**src/rtl/mips_defs.sv**
```systemverilog
// Shared encodings for the multi-cycle MIPS control path: states, ALU ops,
// opcode/funct values and datapath mux selects.
package mips_defs;

  localparam int unsigned OP_W    = 6;
  localparam int unsigned ALUOP_W = 3;
  localparam int unsigned SRCA_W  = 2;
  localparam int unsigned SRCB_W  = 3;
  localparam int unsigned PCSRC_W = 2;

  typedef enum logic [2:0] {
    ST_FETCH  = 3'd0,
    ST_DECODE = 3'd1,
    ST_EXEC   = 3'd2,
    ST_MEM    = 3'd3,
    ST_WB     = 3'd4
  } state_t;

  // ALU operation codes, bit-exact with the existing ALU
  localparam logic [ALUOP_W-1:0] ALU_ADD = 3'b000;
  localparam logic [ALUOP_W-1:0] ALU_SUB = 3'b001;
  localparam logic [ALUOP_W-1:0] ALU_AND = 3'b010;
  localparam logic [ALUOP_W-1:0] ALU_OR  = 3'b011;
  localparam logic [ALUOP_W-1:0] ALU_SRL = 3'b100;
  localparam logic [ALUOP_W-1:0] ALU_SRA = 3'b101;

  localparam logic [OP_W-1:0] OP_RTYPE = 6'h00;
  localparam logic [OP_W-1:0] OP_J     = 6'h02;
  localparam logic [OP_W-1:0] OP_BEQ   = 6'h04;
  localparam logic [OP_W-1:0] OP_ORI   = 6'h0D;
  localparam logic [OP_W-1:0] OP_LUI   = 6'h0F;
  localparam logic [OP_W-1:0] OP_LW    = 6'h23;
  localparam logic [OP_W-1:0] OP_SW    = 6'h2B;

  localparam logic [OP_W-1:0] FN_SRLV = 6'h06;
  localparam logic [OP_W-1:0] FN_SRAV = 6'h07;
  localparam logic [OP_W-1:0] FN_ADDU = 6'h21;
  localparam logic [OP_W-1:0] FN_SUBU = 6'h23;
  localparam logic [OP_W-1:0] FN_AND  = 6'h24;
  localparam logic [OP_W-1:0] FN_OR   = 6'h25;

  localparam logic [SRCA_W-1:0] SRCA_PC   = 2'b00;
  localparam logic [SRCA_W-1:0] SRCA_RS   = 2'b01;
  localparam logic [SRCA_W-1:0] SRCA_RT   = 2'b10;
  localparam logic [SRCA_W-1:0] SRCA_ZERO = 2'b11;

  localparam logic [SRCB_W-1:0] SRCB_RT      = 3'b000;
  localparam logic [SRCB_W-1:0] SRCB_FOUR    = 3'b001;
  localparam logic [SRCB_W-1:0] SRCB_SEXT    = 3'b010;
  localparam logic [SRCB_W-1:0] SRCB_ZEXT    = 3'b011;
  localparam logic [SRCB_W-1:0] SRCB_SEXT_SH = 3'b100;
  localparam logic [SRCB_W-1:0] SRCB_RS      = 3'b101;
  localparam logic [SRCB_W-1:0] SRCB_LUI     = 3'b110;

  localparam logic [PCSRC_W-1:0] PCSRC_ALU    = 2'b00;
  localparam logic [PCSRC_W-1:0] PCSRC_ALUOUT = 2'b01;
  localparam logic [PCSRC_W-1:0] PCSRC_JUMP   = 2'b10;

endpackage

```
**src/rtl/mc_alu_controller_if.sv**
```systemverilog
// Control bus between the multi-cycle controller and the MIPS datapath.
interface mc_alu_controller_if
  import mips_defs::*;
#(
  parameter int unsigned CNT_W = 32
);
  logic [OP_W-1:0]    opcode;
  logic [OP_W-1:0]    funct;
  logic               zero;
  logic [ALUOP_W-1:0] ALUOp;
  logic [SRCA_W-1:0]  ALUSrcA;
  logic [SRCB_W-1:0]  ALUSrcB;
  logic               PCWrite;
  logic [PCSRC_W-1:0] PCSrc;
  logic               IorD;
  logic               MemWrite;
  logic               IRWrite;
  logic               RegWrite;
  logic               RegDst;
  logic               MemtoReg;
  logic               illegal;
  logic [CNT_W-1:0]   instr_cnt;

  modport master (
    input  opcode, funct, zero,
    output ALUOp, ALUSrcA, ALUSrcB, PCWrite, PCSrc, IorD, MemWrite,
           IRWrite, RegWrite, RegDst, MemtoReg, illegal, instr_cnt
  );

  modport slave (
    output opcode, funct, zero,
    input  ALUOp, ALUSrcA, ALUSrcB, PCWrite, PCSrc, IorD, MemWrite,
           IRWrite, RegWrite, RegDst, MemtoReg, illegal, instr_cnt
  );
endinterface

```
**src/rtl/alu_op_decode.sv**
```systemverilog
// Combinational instruction decode: ALU op and operand selects for EXEC,
// branch-target setup otherwise, plus the legality flag.
module alu_op_decode
  import mips_defs::*;
(
  input  logic [OP_W-1:0]    opcode,
  input  logic [OP_W-1:0]    funct,
  input  logic               is_exec,
  output logic [ALUOP_W-1:0] alu_op,
  output logic [SRCA_W-1:0]  src_a,
  output logic [SRCB_W-1:0]  src_b,
  output logic               legal
);

  logic [ALUOP_W-1:0] ex_op;
  logic [SRCA_W-1:0]  ex_a;
  logic [SRCB_W-1:0]  ex_b;

  // Per-instruction EXEC datapath setup; legal is independent of state
  always_comb begin
    ex_op = ALU_ADD;
    ex_a  = SRCA_RS;
    ex_b  = SRCB_RT;
    legal = 1'b1;
    unique case (opcode)
      OP_RTYPE: begin
        unique case (funct)
          FN_ADDU: ex_op = ALU_ADD;
          FN_SUBU: ex_op = ALU_SUB;
          FN_AND:  ex_op = ALU_AND;
          FN_OR:   ex_op = ALU_OR;
          FN_SRLV: begin ex_op = ALU_SRL; ex_a = SRCA_RT; ex_b = SRCB_RS; end
          FN_SRAV: begin ex_op = ALU_SRA; ex_a = SRCA_RT; ex_b = SRCB_RS; end
          default: legal = 1'b0;
        endcase
      end
      OP_ORI:        begin ex_op = ALU_OR;  ex_b = SRCB_ZEXT; end
      OP_LUI:        begin ex_op = ALU_ADD; ex_a = SRCA_ZERO; ex_b = SRCB_LUI; end
      OP_LW, OP_SW:  begin ex_op = ALU_ADD; ex_b = SRCB_SEXT; end
      OP_BEQ:        ex_op = ALU_SUB;
      OP_J:          ;
      default:       legal = 1'b0;
    endcase
  end

  // Outside EXEC the ALU computes PC + (sext(imm)<<2) into ALUOut
  always_comb begin
    alu_op = ALU_ADD;
    src_a  = SRCA_PC;
    src_b  = SRCB_SEXT_SH;
    if (is_exec) begin
      alu_op = ex_op;
      src_a  = ex_a;
      src_b  = ex_b;
    end
  end

endmodule

```
**src/rtl/mc_alu_controller.sv**
```systemverilog
// Multi-cycle MIPS control unit: FETCH/DECODE/EXEC/MEM/WB sequencer with
// Moore-decoded datapath controls and a retired-instruction counter.
module mc_alu_controller
  import mips_defs::*;
#(
  parameter int unsigned CNT_W = 32
) (
  input  logic                 clk,
  input  logic                 reset,
  mc_alu_controller_if.master  bus
);

  state_t             state_q, state_d;
  logic [CNT_W-1:0]   cnt_q;
  logic               retire;
  logic               legal;
  logic [ALUOP_W-1:0] dec_op;
  logic [SRCA_W-1:0]  dec_a;
  logic [SRCB_W-1:0]  dec_b;

  logic [ALUOP_W-1:0] alu_op;
  logic [SRCA_W-1:0]  src_a;
  logic [SRCB_W-1:0]  src_b;
  logic [PCSRC_W-1:0] pc_src;
  logic pc_write, iord, mem_write, ir_write, reg_write, reg_dst, mem_to_reg, illegal;

  alu_op_decode u_dec (
    .opcode  (bus.opcode),
    .funct   (bus.funct),
    .is_exec (state_q == ST_EXEC),
    .alu_op  (dec_op),
    .src_a   (dec_a),
    .src_b   (dec_b),
    .legal   (legal)
  );

  always_ff @(posedge clk) begin
    if (reset) begin
      state_q <= ST_FETCH;
      cnt_q   <= '0;
    end else begin
      state_q <= state_d;
      if (retire) cnt_q <= cnt_q + CNT_W'(1);
    end
  end

  always_comb begin
    state_d    = ST_FETCH;
    retire     = 1'b0;
    alu_op     = dec_op;
    src_a      = dec_a;
    src_b      = dec_b;
    pc_src     = PCSRC_ALU;
    pc_write   = 1'b0;
    iord       = 1'b0;
    mem_write  = 1'b0;
    ir_write   = 1'b0;
    reg_write  = 1'b0;
    reg_dst    = 1'b0;
    mem_to_reg = 1'b0;
    illegal    = 1'b0;
    case (state_q)
      ST_FETCH: begin
        src_b    = SRCB_FOUR;
        ir_write = 1'b1;
        pc_write = 1'b1;
        state_d  = ST_DECODE;
      end
      ST_DECODE: begin
        if (!legal) begin
          illegal = 1'b1;
        end else if (bus.opcode == OP_J) begin
          pc_write = 1'b1;
          pc_src   = PCSRC_JUMP;
          retire   = 1'b1;
        end else begin
          state_d = ST_EXEC;
        end
      end
      ST_EXEC: begin
        if (bus.opcode == OP_BEQ) begin
          pc_write = bus.zero;
          pc_src   = PCSRC_ALUOUT;
          retire   = 1'b1;
        end else if (bus.opcode == OP_LW || bus.opcode == OP_SW) begin
          state_d = ST_MEM;
        end else begin
          state_d = ST_WB;
        end
      end
      ST_MEM: begin
        iord = 1'b1;
        if (bus.opcode == OP_SW) begin
          mem_write = 1'b1;
          retire    = 1'b1;
        end else begin
          state_d = ST_WB;
        end
      end
      ST_WB: begin
        reg_write  = 1'b1;
        reg_dst    = (bus.opcode == OP_RTYPE);
        mem_to_reg = (bus.opcode == OP_LW);
        retire     = 1'b1;
      end
      default: state_d = ST_FETCH;
    endcase
    // Reset cycle must never commit architectural state
    if (reset) begin
      pc_write  = 1'b0;
      mem_write = 1'b0;
      ir_write  = 1'b0;
      reg_write = 1'b0;
      illegal   = 1'b0;
      retire    = 1'b0;
    end
  end

  assign bus.ALUOp     = alu_op;
  assign bus.ALUSrcA   = src_a;
  assign bus.ALUSrcB   = src_b;
  assign bus.PCWrite   = pc_write;
  assign bus.PCSrc     = pc_src;
  assign bus.IorD      = iord;
  assign bus.MemWrite  = mem_write;
  assign bus.IRWrite   = ir_write;
  assign bus.RegWrite  = reg_write;
  assign bus.RegDst    = reg_dst;
  assign bus.MemtoReg  = mem_to_reg;
  assign bus.illegal   = illegal;
  assign bus.instr_cnt = cnt_q;

endmodule
```
**src/flat_wrapper.sv**
```systemverilog
// flat-port wrapper written by rule: the top's interface ports become plain ports
module mc_alu_controller_flat import mips_defs::*;
#(
  parameter int unsigned CNT_W = 32
)
  (clk, reset, bus_opcode, bus_funct, bus_zero, bus_ALUOp, bus_ALUSrcA, bus_ALUSrcB, bus_PCWrite, bus_PCSrc, bus_IorD, bus_MemWrite, bus_IRWrite, bus_RegWrite, bus_RegDst, bus_MemtoReg, bus_illegal, bus_instr_cnt);
  mc_alu_controller_if #(.CNT_W(CNT_W)) bus_i ();
  input  logic clk;
  input  logic reset;
  input wire logic [$bits(bus_i.opcode)-1:0] bus_opcode;
  input wire logic [$bits(bus_i.funct)-1:0] bus_funct;
  input wire logic [$bits(bus_i.zero)-1:0] bus_zero;
  output wire logic [$bits(bus_i.ALUOp)-1:0] bus_ALUOp;
  output wire logic [$bits(bus_i.ALUSrcA)-1:0] bus_ALUSrcA;
  output wire logic [$bits(bus_i.ALUSrcB)-1:0] bus_ALUSrcB;
  output wire logic [$bits(bus_i.PCWrite)-1:0] bus_PCWrite;
  output wire logic [$bits(bus_i.PCSrc)-1:0] bus_PCSrc;
  output wire logic [$bits(bus_i.IorD)-1:0] bus_IorD;
  output wire logic [$bits(bus_i.MemWrite)-1:0] bus_MemWrite;
  output wire logic [$bits(bus_i.IRWrite)-1:0] bus_IRWrite;
  output wire logic [$bits(bus_i.RegWrite)-1:0] bus_RegWrite;
  output wire logic [$bits(bus_i.RegDst)-1:0] bus_RegDst;
  output wire logic [$bits(bus_i.MemtoReg)-1:0] bus_MemtoReg;
  output wire logic [$bits(bus_i.illegal)-1:0] bus_illegal;
  output wire logic [$bits(bus_i.instr_cnt)-1:0] bus_instr_cnt;
  assign bus_i.opcode = bus_opcode;
  assign bus_i.funct = bus_funct;
  assign bus_i.zero = bus_zero;
  assign bus_ALUOp = bus_i.ALUOp;
  assign bus_ALUSrcA = bus_i.ALUSrcA;
  assign bus_ALUSrcB = bus_i.ALUSrcB;
  assign bus_PCWrite = bus_i.PCWrite;
  assign bus_PCSrc = bus_i.PCSrc;
  assign bus_IorD = bus_i.IorD;
  assign bus_MemWrite = bus_i.MemWrite;
  assign bus_IRWrite = bus_i.IRWrite;
  assign bus_RegWrite = bus_i.RegWrite;
  assign bus_RegDst = bus_i.RegDst;
  assign bus_MemtoReg = bus_i.MemtoReg;
  assign bus_illegal = bus_i.illegal;
  assign bus_instr_cnt = bus_i.instr_cnt;
  mc_alu_controller #(.CNT_W(CNT_W)) u_core (.clk(clk), .reset(reset), .bus(bus_i));
endmodule
```
**config.mk**
```make
export PLATFORM = ihp-sg13g2
export DESIGN_NAME = mc_alu_controller_flat
export DESIGN_NICKNAME = d
export VERILOG_FILES = /design/src/rtl/mips_defs.sv /design/src/rtl/mc_alu_controller_if.sv /design/src/rtl/alu_op_decode.sv /design/src/rtl/mc_alu_controller.sv /design/src/flat_wrapper.sv
export SDC_FILE = /design/constraint.sdc
export NUM_CORES = 1
export LEC_CHECK = 0
export BUFFER_PORTS_ARGS = -buffer_cell sg13g2_buf_2
export CORE_MARGIN = 25
export CORE_UTILIZATION = 60
export CTS_CLUSTER_SIZE = 7
export DETAILED_ROUTE_END_ITERATION = 12
export PLACE_DENSITY = 0.89
export SLEW_MARGIN = 20
export SYNTH_ARGS = -nofsm -noshare
export SYNTH_HDL_FRONTEND = slang
export SYNTH_SLANG_ARGS = --single-unit
```
**constraint.sdc**
```tcl
create_clock -name clk -period 3.4 [get_ports clk]
set_clock_uncertainty 0.15 [all_clocks]
set_input_delay 0.34 -clock clk [delete_from_list [all_inputs] [get_ports clk]]
set_output_delay 0.34 -clock clk [all_outputs]
set_load 0.005 [all_outputs]
```
==> results_dict.tcl <==
set metrics [dict create \
    status "complete, no violations" \
    layout_min_cycle_time_ps 2030 \
    grt_pass1_wl_um 15900 \
    timing.rr.start "u_core.bus.instr_cnt[4]" \
    setup_tns_ps 0 \
    cts.sinks 35 \
    final_common_cell "buf_2" \
    tap_cells 0 \
    final_cell_mix "buf_2 (64), nor2b_1 (41), nor2_1 (35), dfrbpq_1 (35), tiehi (35)" \
    nets 449 \
    initial_core_util_pct 63.7 \
    fillCellCount 353 \
    syn_inst 322 \
    hold_start "u_core.bus.instr_cnt[31]" \
    drc 0 \
    wl_metal4_um 391 \
    worst_pin_slew_ps 389 \
    diodes 0 \
    h-tree-depth 3 \
    die_x_um 138 \
    drtIter0Drc 285 \
    portBuffers 64 \
    coreArea_um2 7260 \
    route.metal3.wl_um 4300 \
    viasPerCell 5.82 \
    syn_area_um2 4630 \
    num_vias 2543 \
    drv_fanout 0 \
    rsz0062_at_grt "no" \
    relSlewSlack_pct 84.5 \
    die_area_um2 19000 \
    hold_class "register to register" \
    synth_warnings 1 \
    cts_root_buf "buf_4" \
    clock_latency_ps 230 \
    critPathLaunch "bus_opcode[0]" \
    required_ps 2910 \
    drt-total-wl_um 9980 \
    die_h_um 138 \
    post-dp-hpwl_um 7940 \
    cts_setup_buffers 0 \
    area_growth_pct 20.8 \
    wl_metal2_um 5290 \
    slew_violations 0 \
    grt_pass1_vias 2494 \
    ys_ff_latch 35 \
    fin_crit_sh_pct 59.7 \
    io_pins 65 \
    p_per_area_nw_per_um2 145 \
    utilization_pct 77.0 \
    setup_viol_count_final 0 \
    antenna_found_initial 0 \
    clkTransAtPathRegs_ps 40 \
    grt.total_usage_pct 7.10 \
    arrival_ps 1540 \
    grt_max_degree 9 \
    ctsResizeCount 0 \
    p_leak_uw 0.128 \
    seq_area_frac_synth_pct 37.0 \
    hold_buffers 0 \
    first_pass_iters 4 \
    synth_cell_types 30 \
    ant_nets 0 \
    num_rows 22 \
    drive_above_1_share_pct 19.7 \
    ir_drop_v 0.00249 \
    maxCapViolCount 0 \
    crit_fanout 8 \
    cts-buffers-inserted 9 \
    fmax_mhz 493 \
    cts_tree "built" \
    final_hold_viol_count 0 \
    start_kind "primary input" \
    routedWlPerCell_um 22.8 \
    ctsLongestPathBuffers 2 \
    endpoint_kind "primary output" \
    place_congestion 0.544 \
    synth_area_per_cell_um2 14.4 \
    critPathKind "primary input to primary output" \
    grt-ovfl-total 0 \
]
per-layer routing:
layer	track usage (%)	vias to the layer above	part of all wire (%)
Metal1	-	1347	-
Metal3	10.8	93	43
Metal5	0	-	0
Metal2	18.2	1103	53
Metal4	0.165	0	3.9
cell families (layout without fill, tap and decap cells):
| logic type | count (synthesis) | count (layout) | synth area share (%) |
|---|---|---|---|
| and+or+nand+nor | 171 | 171 | 33.6 |
| DFF | 35 | 35 | 37.0 |
| AOI/OAI and AO/OA | 61 | 61 | 13.7 |
| buffers and inverters | 26 | 107 | 4.59 |
| other | 1 | 35 | 0.157 |
| muxes | 27 | 27 | 10.6 |
| xor gates and xnor gates | 1 | 1 | 0.314 |
state kept, by name, indices dropped and copies added (netlist names):
name                  count
u_core.bus.instr_cnt     32
u_core.state_q            3
worst max-delay path, stage by stage:
cell and delay [ps]:
buf_2 80, nor4_2 310, nand2_1 160, nor4_1 330, a21oi_1 110, o21ai_1 110, buf_2 100
per-stage QoR:
step	hold slack [ps]	instance area, um2	setup slack (ps)	power [uW]	instances
finish	227	5590	1370	809	437
global route	243	5590	1250	836	437
CTS	229	5590	1410	810	437
detailed placement	216	5430	1410	613	423
global placement	193	5430	1460	611	423
floorplan	186	4880	1750	594	356
synthesized netlist by cell type:
cell type,count,area [um2]
a21o_1,7,88.9
a21oi_1,30,272
a21oi_2,10,145
a22oi_1,1,10.8
and2_1,4,36.3
and3_1,5,63.5
and4_1,1,14.5
buf_1,10,72.6
buf_2,2,18.1
buf_4,1,14.5
buf_8,2,47.2
dfrbpq_1,35,1710
inv_1,11,59.9
mux2_1,27,490
nand2_1,19,138
nand2b_1,7,63.5
nand3_1,18,163
nand3b_1,2,25.4
nand4_1,11,120
nor2_1,35,254
nor2_2,1,10.9
nor2b_1,41,372
nor3_1,11,99.8
nor4_1,9,98.0
nor4_2,2,43.5
o21ai_1,13,118
or2_1,3,27.2
or3_1,2,25.4
tiehi,1,7.26
xnor2_1,1,14.5
worst paths after layout:
kind,to,slack (ps),cells past startpoint
setup / recovery,bus_ALUSrcB[2],1370,7
hold / removal,u_core.bus.instr_cnt[31],230,2
hold reg to reg,u_core.bus.instr_cnt[31],230,2
setup reg to reg,u_core.bus.instr_cnt[31],1450,7
power breakdown:
group	switching (uW)	internal (uW)	total (uW)
registers	1.29	557	558
logic	30.4	18.8	49.2
clock network	100	101	202
area by class of cell:
type,instances,area [um2],area share (%)
multi-input combinational,260,2690,48.2
sequential,35,1710,30.7
tie,35,254,4.54
clock inverter,5,27.2,0.487
clock buffer,9,131,2.34
timing repair buffer,82,711,12.7
inverter,11,59.9,1.07
Note: power is estimated with default switching activity, not from simulation.
